===== src/rtl/arb_pkg.sv =====
// Shared types for the memory port arbiter: FSM state encoding, port ids and burst default.
package arb_pkg;

  localparam int unsigned BURST_LEN_DEFAULT = 4;

  typedef logic [1:0] arb_state_t;
  localparam arb_state_t ST_IDLE = 2'd0;
  localparam arb_state_t ST_BUSY = 2'd1;
  localparam arb_state_t ST_TURN = 2'd2;

  typedef enum logic [1:0] {
    NONE = 2'd0,
    PRG  = 2'd1,
    DATA = 2'd2,
    VID  = 2'd3
  } port_id_e;

  // Rotation order PRG -> DATA -> VID -> PRG.
  function automatic port_id_e next_port(port_id_e p);
    return (p == VID || p == NONE) ? PRG : port_id_e'(p + 2'd1);
  endfunction

endpackage


===== src/rtl/rr_pick3.sv =====
// Three-way winner select: first requester at or after ptr, optional absolute priority for VID.
module rr_pick3
  import arb_pkg::*;
(
  input  logic [2:0] req,
  input  port_id_e   ptr,
  input  logic       prio_en,
  output port_id_e   winner,
  output logic       valid
);

  logic [2:0] req_rr;
  port_id_e   cand;

  always_comb begin
    // Under priority the rotation only covers PRG and DATA.
    req_rr = prio_en ? {1'b0, req[1:0]} : req;
    winner = NONE;
    cand   = (ptr == NONE) ? PRG : ptr;
    for (int i = 0; i < 3; i++) begin
      if (winner == NONE && req_rr[cand - 2'd1]) begin
        winner = cand;
      end
      cand = next_port(cand);
    end
    if (prio_en && req[2]) begin
      winner = VID;
    end
    valid = (winner != NONE);
  end

endmodule


===== src/rtl/mem_port_arbiter.sv =====
// Three-port burst arbiter in front of the SDRAM burst engine.
// Define ARB_VIDEO_PRIORITY_EN to let the video port (p3) win every IDLE arbitration it joins.
module mem_port_arbiter
  import arb_pkg::*;
#(
  parameter int unsigned BURST_LEN = BURST_LEN_DEFAULT,
  parameter int unsigned AW        = 24
) (
  input  logic                         clk,
  input  logic                         rst,

  input  logic                         p1_req,
  input  logic                         p1_wren,
  input  logic [AW-1:0]                p1_address,
  input  logic [15:0]                  p1_to_mem,
  output logic                         p1_ready,
  output logic [$clog2(BURST_LEN)-1:0] p1_offset,

  input  logic                         p2_req,
  input  logic                         p2_wren,
  input  logic [AW-1:0]                p2_address,
  input  logic [15:0]                  p2_to_mem,
  output logic                         p2_ready,
  output logic [$clog2(BURST_LEN)-1:0] p2_offset,

  input  logic                         p3_req,
  input  logic                         p3_wren,
  input  logic [AW-1:0]                p3_address,
  input  logic [15:0]                  p3_to_mem,
  output logic                         p3_ready,
  output logic [$clog2(BURST_LEN)-1:0] p3_offset,

  output logic                         m_req,
  output logic                         m_wren,
  output logic [AW-1:0]                m_address,
  output logic [15:0]                  m_to_mem,
  input  logic                         m_ready,
  input  logic [$clog2(BURST_LEN)-1:0] m_offset,

  output logic [1:0]                   grant
);

  localparam int unsigned OffW = $clog2(BURST_LEN);
  localparam logic [OffW-1:0] LastWord = OffW'(BURST_LEN - 1);

`ifdef ARB_VIDEO_PRIORITY_EN
  localparam logic PrioEn = 1'b1;
`else
  localparam logic PrioEn = 1'b0;
`endif

  arb_state_t    state_q, state_d;
  port_id_e      grant_q, grant_d;
  port_id_e      ptr_q, ptr_d;
  logic [OffW-1:0] cnt_q, cnt_d;

  port_id_e      winner;
  logic          win_valid;
  logic          busy;

  rr_pick3 u_pick (
    .req     ({p3_req, p2_req, p1_req}),
    .ptr     (ptr_q),
    .prio_en (PrioEn),
    .winner  (winner),
    .valid   (win_valid)
  );

  always_comb begin
    state_d = state_q;
    grant_d = grant_q;
    ptr_d   = ptr_q;
    cnt_d   = cnt_q;
    unique case (state_q)
      ST_IDLE: begin
        if (win_valid) begin
          state_d = ST_BUSY;
          grant_d = winner;
          cnt_d   = '0;
          // A priority video win leaves the PRG/DATA rotation where it was.
          if (!(PrioEn && winner == VID)) begin
            ptr_d = next_port(winner);
          end
        end
      end
      ST_BUSY: begin
        if (m_ready) begin
          if (cnt_q == LastWord) begin
            state_d = ST_TURN;
            grant_d = NONE;
            cnt_d   = '0;
          end else begin
            cnt_d = cnt_q + OffW'(1);
          end
        end
      end
      ST_TURN: begin
        state_d = ST_IDLE;
      end
      default: begin
        state_d = ST_IDLE;
        grant_d = NONE;
        cnt_d   = '0;
      end
    endcase
  end

  always_ff @(posedge clk) begin
    if (rst) begin
      state_q <= ST_IDLE;
      grant_q <= NONE;
      ptr_q   <= PRG;
      cnt_q   <= '0;
    end else begin
      state_q <= state_d;
      grant_q <= grant_d;
      ptr_q   <= ptr_d;
      cnt_q   <= cnt_d;
    end
  end

  assign busy  = (state_q == ST_BUSY);
  assign m_req = busy;
  assign grant = grant_q;

  always_comb begin
    m_wren    = 1'b0;
    m_address = '0;
    m_to_mem  = '0;
    p1_ready  = 1'b0;
    p2_ready  = 1'b0;
    p3_ready  = 1'b0;
    p1_offset = '0;
    p2_offset = '0;
    p3_offset = '0;
    if (busy) begin
      unique case (grant_q)
        PRG: begin
          m_wren    = p1_wren;
          m_address = p1_address;
          m_to_mem  = p1_to_mem;
          p1_ready  = m_ready;
          p1_offset = m_offset;
        end
        DATA: begin
          m_wren    = p2_wren;
          m_address = p2_address;
          m_to_mem  = p2_to_mem;
          p2_ready  = m_ready;
          p2_offset = m_offset;
        end
        VID: begin
          m_wren    = p3_wren;
          m_address = p3_address;
          m_to_mem  = p3_to_mem;
          p3_ready  = m_ready;
          p3_offset = m_offset;
        end
        default: ;
      endcase
    end
  end

endmodule


===== config.mk =====
export PLATFORM = asap7
export DESIGN_NAME = mem_port_arbiter
export DESIGN_NICKNAME = d
export VERILOG_FILES = /design/src/rtl/arb_pkg.sv /design/src/rtl/rr_pick3.sv /design/src/rtl/mem_port_arbiter.sv
export SDC_FILE = /design/constraint.sdc
export NUM_CORES = 1
export LEC_CHECK = 0
export ABC_AREA = 1
export BUFFER_PORTS_ARGS = -buffer_cell BUFx4_ASAP7_75t_R
export CAP_MARGIN = 20
export CORE_MARGIN = 0.75
export CORE_UTILIZATION = 39
export CORNER = TC
export DETAILED_ROUTE_END_ITERATION = 7
export PLACE_DENSITY_LB_ADDON = 0.12
export SYNTH_ARGS = -nofsm -noshare
export SYNTH_HDL_FRONTEND = slang
export SYNTH_SLANG_ARGS = --single-unit

===== constraint.sdc =====
# times in ps, capacitances in fF
create_clock -name clk -period 339 [get_ports clk]
set_input_delay 50.85 -clock clk [delete_from_list [all_inputs] [get_ports clk]]
set_output_delay 50.85 -clock clk [all_outputs]
set_load 1 [all_outputs]

==> results of run 1 <==
-- stage by stage --
step | hold WS [ps] | utilization [%] | cell area (µm²) | power, W
after floorplan | 60.08 | - | 24.47 | 0.0003720
after global placement | 69.36 | 71.47 | 44.12 | 0.0004817
after detailed placement | 69.23 | 71.47 | 44.12 | 0.0004858
after CTS | 45.46 | 71.82 | 44.34 | 0.0005038
after global routing | 43.87 | 72.11 | 44.51 | 0.0005298
final | 46.01 | 72.11 | 44.51 | 0.0005049
-- power groups by stage --
stage / registers, W / clock network [W] / logic (W)
3_3_place_gp: 0.0000573 / 0 / 0.000424
3_5_place_dp: 0.0000575 / 0 / 0.000428
6_report: 0.0000562 / 0.0000182 / 0.000431
5_1_grt: 0.0000567 / 0.0000201 / 0.000453
2_1_floorplan: 0.0000575 / 0 / 0.000314
4_1_cts: 0.0000565 / 0.0000184 / 0.000429
-- what timing repair did --
| item | in CTS | in global routing |
|---|---|---|
| setup buffers | 0 | 1 |
| setup endpoints to repair | 0 | 41 |
| hold buffers | 0 | 0 |
| gates resized for setup | 0 | 3 |
-- layout by cell type (no fill, tap or decap), types with 6 or more instances in the layout --
cell type and count:
AND3x1 10, OAI21x1 6, AO22x1 41, BUFx4 183, DFFHQNx1 8, INVx1 11, NOR2x1 8, AO21x1 44
AOI21x1 6, NAND2x1 7, AND2x2 47
-- metal layers --
metal | routed length, µm | global-route usage (%)
M6 | 0 | 0
M2 | 267 | 26.49
M3 | 359 | 20.61
M4 | 148 | 4.338
M7 | 0 | 0
M5 | 75 | 4.634
-- area by class of cell --
cell class	instances	area [µm²]	area share (%)
Timing Repair Buffer	191	19.61	44.06
Clock buffer	3	0.2187	0.4913
Tap cell	58	1.691	3.800
Multi-Input combinational cell	187	19.73	44.32
Sequential cell	8	2.333	5.241
Inverter	18	0.9331	2.096
-- worst paths after layout --
kind,start,endpoint,slack (ps),depth (start not counted)
max,grant[1],m_address[21],12,7
min reg2reg,cnt_q[1],cnt_q[1],69,3
max reg2reg,ptr_q[1],grant[0],24,12
min,rst,cnt_q[0],46,3
-- logic make-up (layout without fill, tap and decap cells) --
| kind of cell | count (synthesis) | in the layout | synth area share (%) |
|---|---|---|---|
| buffers and inverters | 36 | 212 | 9.833 |
| AO/OA/AOI/OAI | 102 | 102 | 46.66 |
| AND/OR/NAND/NOR | 85 | 85 | 33.97 |
| flip-flops | 8 | 8 | 9.535 |
-- critical path, cell delays in order (launching register included) --
cell,delay [ps]
DFFHQNx1,64
INVx2,20
NOR2x1,15
BUFx10,33
AO22x1,34
AO21x1,22
AND2x2,19
BUFx4,26
-- sequential cells by signal, indices dropped and copies added, names as in the netlist --
| signal | count |
|---|---|
| cnt_q | 2 |
| grant | 2 |
| state_q | 2 |
| ptr_q | 2 |
==> results.md, run 1 <==
* Initial DRC count at 69
* Setup WS post-layout at 11.88 ps
* Core area at 61.73 µm²
* Hold Crit Class: in2reg
* Relative slew slack at 80.43%
* Crit end category: output pin
* Internal Power at 0.0002881 W
* DR DRC count at 0
* H-tree levels at 1
* CTS tree: done
* Synth area leaders: AO22x1 22%, AND2x2 17%, AO21x1 16%
* Synth area leader: AO22x1
* Syn_nets at 362
* Tmin final at 327.1 ps
* Final Hold Vio Count at 0
* Max Clock Freq at 3057 MHz
* Cells after synthesis at 231
* Share of layout cells above drive strength 1 at 64.62%
* Placed Instances at 461
* Sw Share at 42.93%
* Maximum clock path buffer count at 2
* Die height at 9.420 µm
* Slew Limit Fails at 0
* Distinct cells, synth at 25
* Crit share post-route at 96.50%
* HPWL after DPL at 709.5 µm
* I/O Buffers at 183
* Share of the synthesized area in the top cell type at 21.99%
* Mean Syn Cell Area at 0.1059 µm²
* Switching pwr at 0.0002168 W
* Clock Root Buffer: BUFx2
* Total Routing Usage GR at 11.49%
* Leak at 49.25 nW
* Final Setup Violations at 0
* Synth Warn # at 1
* Clk sinks at 8
* Gr ovfl total at 0
* Startpoint Class: flop
* Outcome: finished, final reports clean
* Actual slew at the worst max-slew pin at 62.63 ps
* Synth Cell Area at 24.47 µm²
* Most frequent cells after synthesis: 47 x AND2x2, 44 x AO21x1, 41 x AO22x1
* Routed vias/inst at 6.166
* Pin count of the biggest net entering global routing at 45
* Crit Path Max Fanout at 44
* DRT antenna net count at 0
* Main synth FF type: DFFHQNx1
* Crit path kind: reg2out
* Cell Pwr Density at 11,340 mW/mm²
* Starting Density at 39.63%
* ANT cells at 0
* Vias in the first global route at 2,747
* Worst vdd ir at 3459 µV
* Synth-to-layout area growth at 81.94%
* Sequential area share after synthesis at 9.535%
* Setup Total Neg Slack at 0 ps
* CTS clk-pin slew, worst paths at 15 ps
* Row cnt at 29
* Clock power frac at 3.6%
* Final #Nets at 540
* WP data arrival at 276 ps
* Final clock skew at 1.739 ps
* GPL Wtd Cong at 0.5607
* Max cap viols at 0
* RSZ-0062 raised after global routing: no
* Required time of the critical path at 288 ps
* DRT Wirelength at 851 µm
* Sequential share of power at 11.1%
* DIE WIDTH at 9.420 µm
* Post-synth ARST share at 0%
* I/O Pins at 184
* Die area at 88.74 µm²
* Clock latency on the worst-skew pair at 37 ps
* Combinational Power Share at 85.3%
* Most frequent cell after synthesis: AND2x2
* CTS Buf Count at 3
* Via count of the routed design at 2,867
* Fill cell count at 338
* Pre-CTS setup slack at 23.05 ps
* WL/cell at 1.830 µm
* Register bit total from synthesis at 8
* First drt pass iteration count at 3
* First-pass GRT wire length at 1.329 mm
* Final non-filler cell total at 465
No activity file was read; power rests on OpenSTA's default activity.
==> inputs of run 2 (changes only) <==
Settings changed: ABC_AREA 1 to unset, CORE_UTILIZATION 39 to 40.
Clock period 339 ps to 320 ps, I/O delays scaled along.
==> run 2 against run 1 <==
Effect of this change: non-clock buffer count did not move; largest power group unchanged; critical path type unchanged; clock-buffer cell count unchanged; core utilization is 0.76 points higher; sequential share of layout area fell by 0.054 points; die area increased by 0.34%; synthesized cell count rose by 7.8%; highest routed layer unchanged; combinational power fell by 65%; setup slack better by 0.19 ps; register-to-register slack better by 110 ps; largest cell class unchanged; via count rose by 5.7%.
==> results.md, run 2 <==
* Slowest stage delay, CP at 66 ps
* Cells after synthesis at 249
* DR DRC count at 0
* DRT antenna net count at 0
* Actual slew at the worst max-slew pin at 65.98 ps
* Worst path top cell family by delay: buffers and inverters
* Crit share post-route at 96.23%
* Most frequent cell after synthesis: AND2x2
* Switching pwr at 0.00006341 W
* Gr ovfl total at 0
* RSZ-0062 raised after global routing: no
* WL/cell at 1.833 µm
* Syn_nets at 380
* Startpoint Class: flop
* Cell Pwr Density at 4611 mW/mm²
* Crit end category: output pin
* Row cnt at 29
* Capturing point of the worst reg2reg path: ptr_q[0]
* Final #Nets at 553
* Detailed-routed wire length on M3 at 367 µm
* Critical-path cell list: INVx1, BUFx6f, AO22x1, AND2x2, BUFx4
* Share of layout cells above drive strength 1 at 70.48%
* Relative slew slack at 79.38%
* M4 WL at 119 µm
* CTS Buf Count at 3
* Cts hold-fix bufs at 0
* Hold Path Cell Cnt at 2
* Footprint of the multi-input gates at 20.59 µm²
* Crit Path Max Fanout at 37
* Combinational Power Share at 73.7%
* H-tree levels at 1
* Hold Crit Class: in2reg
* Sequential share of power at 17.0%
* CTS clk-pin slew, worst paths at 15 ps
* DRT Wirelength at 876 µm
* Total Routing Usage GR at 12.01%
* Routed vias/inst at 6.341
* Main synth FF type: DFFHQNx1
* GPL Wtd Cong at 0.5561
* Synth Warn # at 1
* Tmin final at 307.9 ps
* Hold Crit Start: rst
* Final clock skew at 2.049 ps
* Maximum clock path buffer count at 2
* First drt pass iteration count at 3
* FF/Latch Area at 2.333 µm²
* Crit path kind: reg2out
* Register bit total from synthesis at 8
* Outcome: finished, final reports clean
* Postcts setup bufs at 0
* Clock Root Buffer: BUFx2
* Adder-Cell Fraction of Synth Area at 0%
* CTS tree: done
* Synth area leader: AND2x2
* Worst vdd ir at 1453 µV
* Clk sinks at 8
* CTS resizes at 1
* I/O Pins at 184
* Commonest non-fill, non-tap cell in the layout: BUFx4
* Share of the synthesized area in the top cell type at 30.21%
* Final Hold Vio Count at 0
* Reg2reg path depth at 4
* Synthesized-area fraction occupied by xor and xnor cells at 0%
* Worst reg2reg path startpoint: ptr_q[1]
* Most frequent cells after synthesis: 87 x AND2x2, 42 x AO21x1, 41 x AO22x1
* Mean Syn Cell Area at 0.1012 µm²
* Die area at 89.04 µm²
* Most frequent cells in the layout: 183 x BUFx4, 87 x AND2x2, 42 x AO21x1
* First-pass GRT wire length at 1.390 mm
* CP Buf/Inv Count at 3
* Synth Cell Area at 25.19 µm²
* Final Setup Violations at 0
* Initial DRC count at 24
* Via count of the routed design at 3,031
* Max Clock Freq at 3247 MHz
* Internal Power at 0.0001439 W
* Distinct cells, synth at 23
* Sw Share at 30.57%
* Clock power frac at 9.2%
* Core area at 61.73 µm²
* Hold Slack at 30.24 ps
* Slew Limit Fails at 0
* Hold EP: grant[0]
* HPWL after DPL at 717.6 µm
* Starting Density at 40.81%
* Highest metal used: M5
* Crit path launch: grant[0]
* Simple-gate share of the synthesized area at 39.00%
* Slowest-stage cell, CP: DFFHQNx1
* Fill cell count at 352
* WP data arrival at 260 ps
* Max cap viols at 0
* Die height at 9.436 µm
* Synth area leaders: AND2x2 30%, AO22x1 21%, AO21x1 15%
* Vias in the first global route at 2,913
* Post-synth ARST share at 0%
* DIE WIDTH at 9.436 µm
* Pin count of the biggest net entering global routing at 45
* DRT M2 WL at 286 µm
* Leak at 48.59 nW
* Sequential area share after synthesis at 9.259%
* I/O Buffers at 183
* ANT cells at 0
* Compound-cell area share of the yosys netlist at 42.71%
* Clock latency on the worst-skew pair at 38 ps
* Required time of the critical path at 272 ps
* Main combinational cell family by area after synthesis: compound AO/OA/AOI/OAI gates
* Synth-to-layout area growth at 78.53%
* Setup Total Neg Slack at 0 ps
* Flop2flop setup slack at 130 ps
## run 2: cell count changes in the layout (fill, tap and decap cells not counted), moves of 4 or more
cell / delta
AND2x2: +40
OAI21x1: -6
AOI21x1: -5
NAND2x1: -5
NOR2x2: -5
NAND2x2: -4
NOR2x1: -4
## run 2: worst register-to-register path: cells and delay by family, from the launching register on
family | cells | stage delay, ps
AND/OR/NAND/NOR | 2 | 61
flip-flops | 1 | 59
AO/OA/AOI/OAI | 2 | 67
## run 2: area by class of cell
class | instances | share of cell area (%)
Clock buffer | 3 | 0.4862
Inverter | 11 | 1.135
Multi-Input combinational cell | 207 | 45.77
Sequential cell | 8 | 5.186
Tap cell | 58 | 3.760
Timing Repair Buffer | 191 | 43.66
## run 2: power by group through the flow
| stage | sequential, W | combinational (W) | clock (W) |
|---|---|---|---|
| finish | 0.0000353 | 0.000153 | 0.0000192 |
| global route | 0.0000355 | 0.000160 | 0.0000210 |
| CTS | 0.0000353 | 0.000153 | 0.0000196 |
| detailed placement | 0.0000361 | 0.000153 | 0 |
| global placement | 0.0000361 | 0.000151 | 0 |
| floorplan | 0.0000361 | 0.0000872 | 0 |
## run 2: routing by layer
layer / global-route usage [%] / up-vias
M1: - / 1217
M4: 4.261 / 122
M5: 6.150 / 0
M2: 26.59 / 1425
M3: 21.82 / 267
M7: 0 / -
M6: 0 / 0
## run 2: worst max path at each step
stage                    endpoint  cells after the start
floorplan            m_to_mem[10]                      5
global placement     m_address[0]                      6
detailed placement    m_to_mem[3]                      6
CTS                 m_address[11]                      6
global route        m_address[11]                      5
finish              m_address[11]                      5
## run 2: through the flow
stage               util, %  setup slack [ps]  total power [W]  std cells  cell area, µm²
global placement      72.37             45.83        0.0001875        475           44.67
detailed placement    72.37             43.76        0.0001888        475           44.67
floorplan                 -             78.34        0.0001234        249           25.19
CTS                   72.77             5.047        0.0002079        478           44.92
finish                72.86             12.07        0.0002074        478           44.98
global route          72.86             1.740        0.0002166        478           44.98
## run 2: kinds of logic (layout without fill, tap and decap cells)
kind of cell / count (synthesis) / count (layout)
AO/OA/AOI/OAI: 96 / 96
buffers and inverters: 34 / 205
flip-flops: 8 / 8
AND/OR/NAND/NOR: 111 / 111
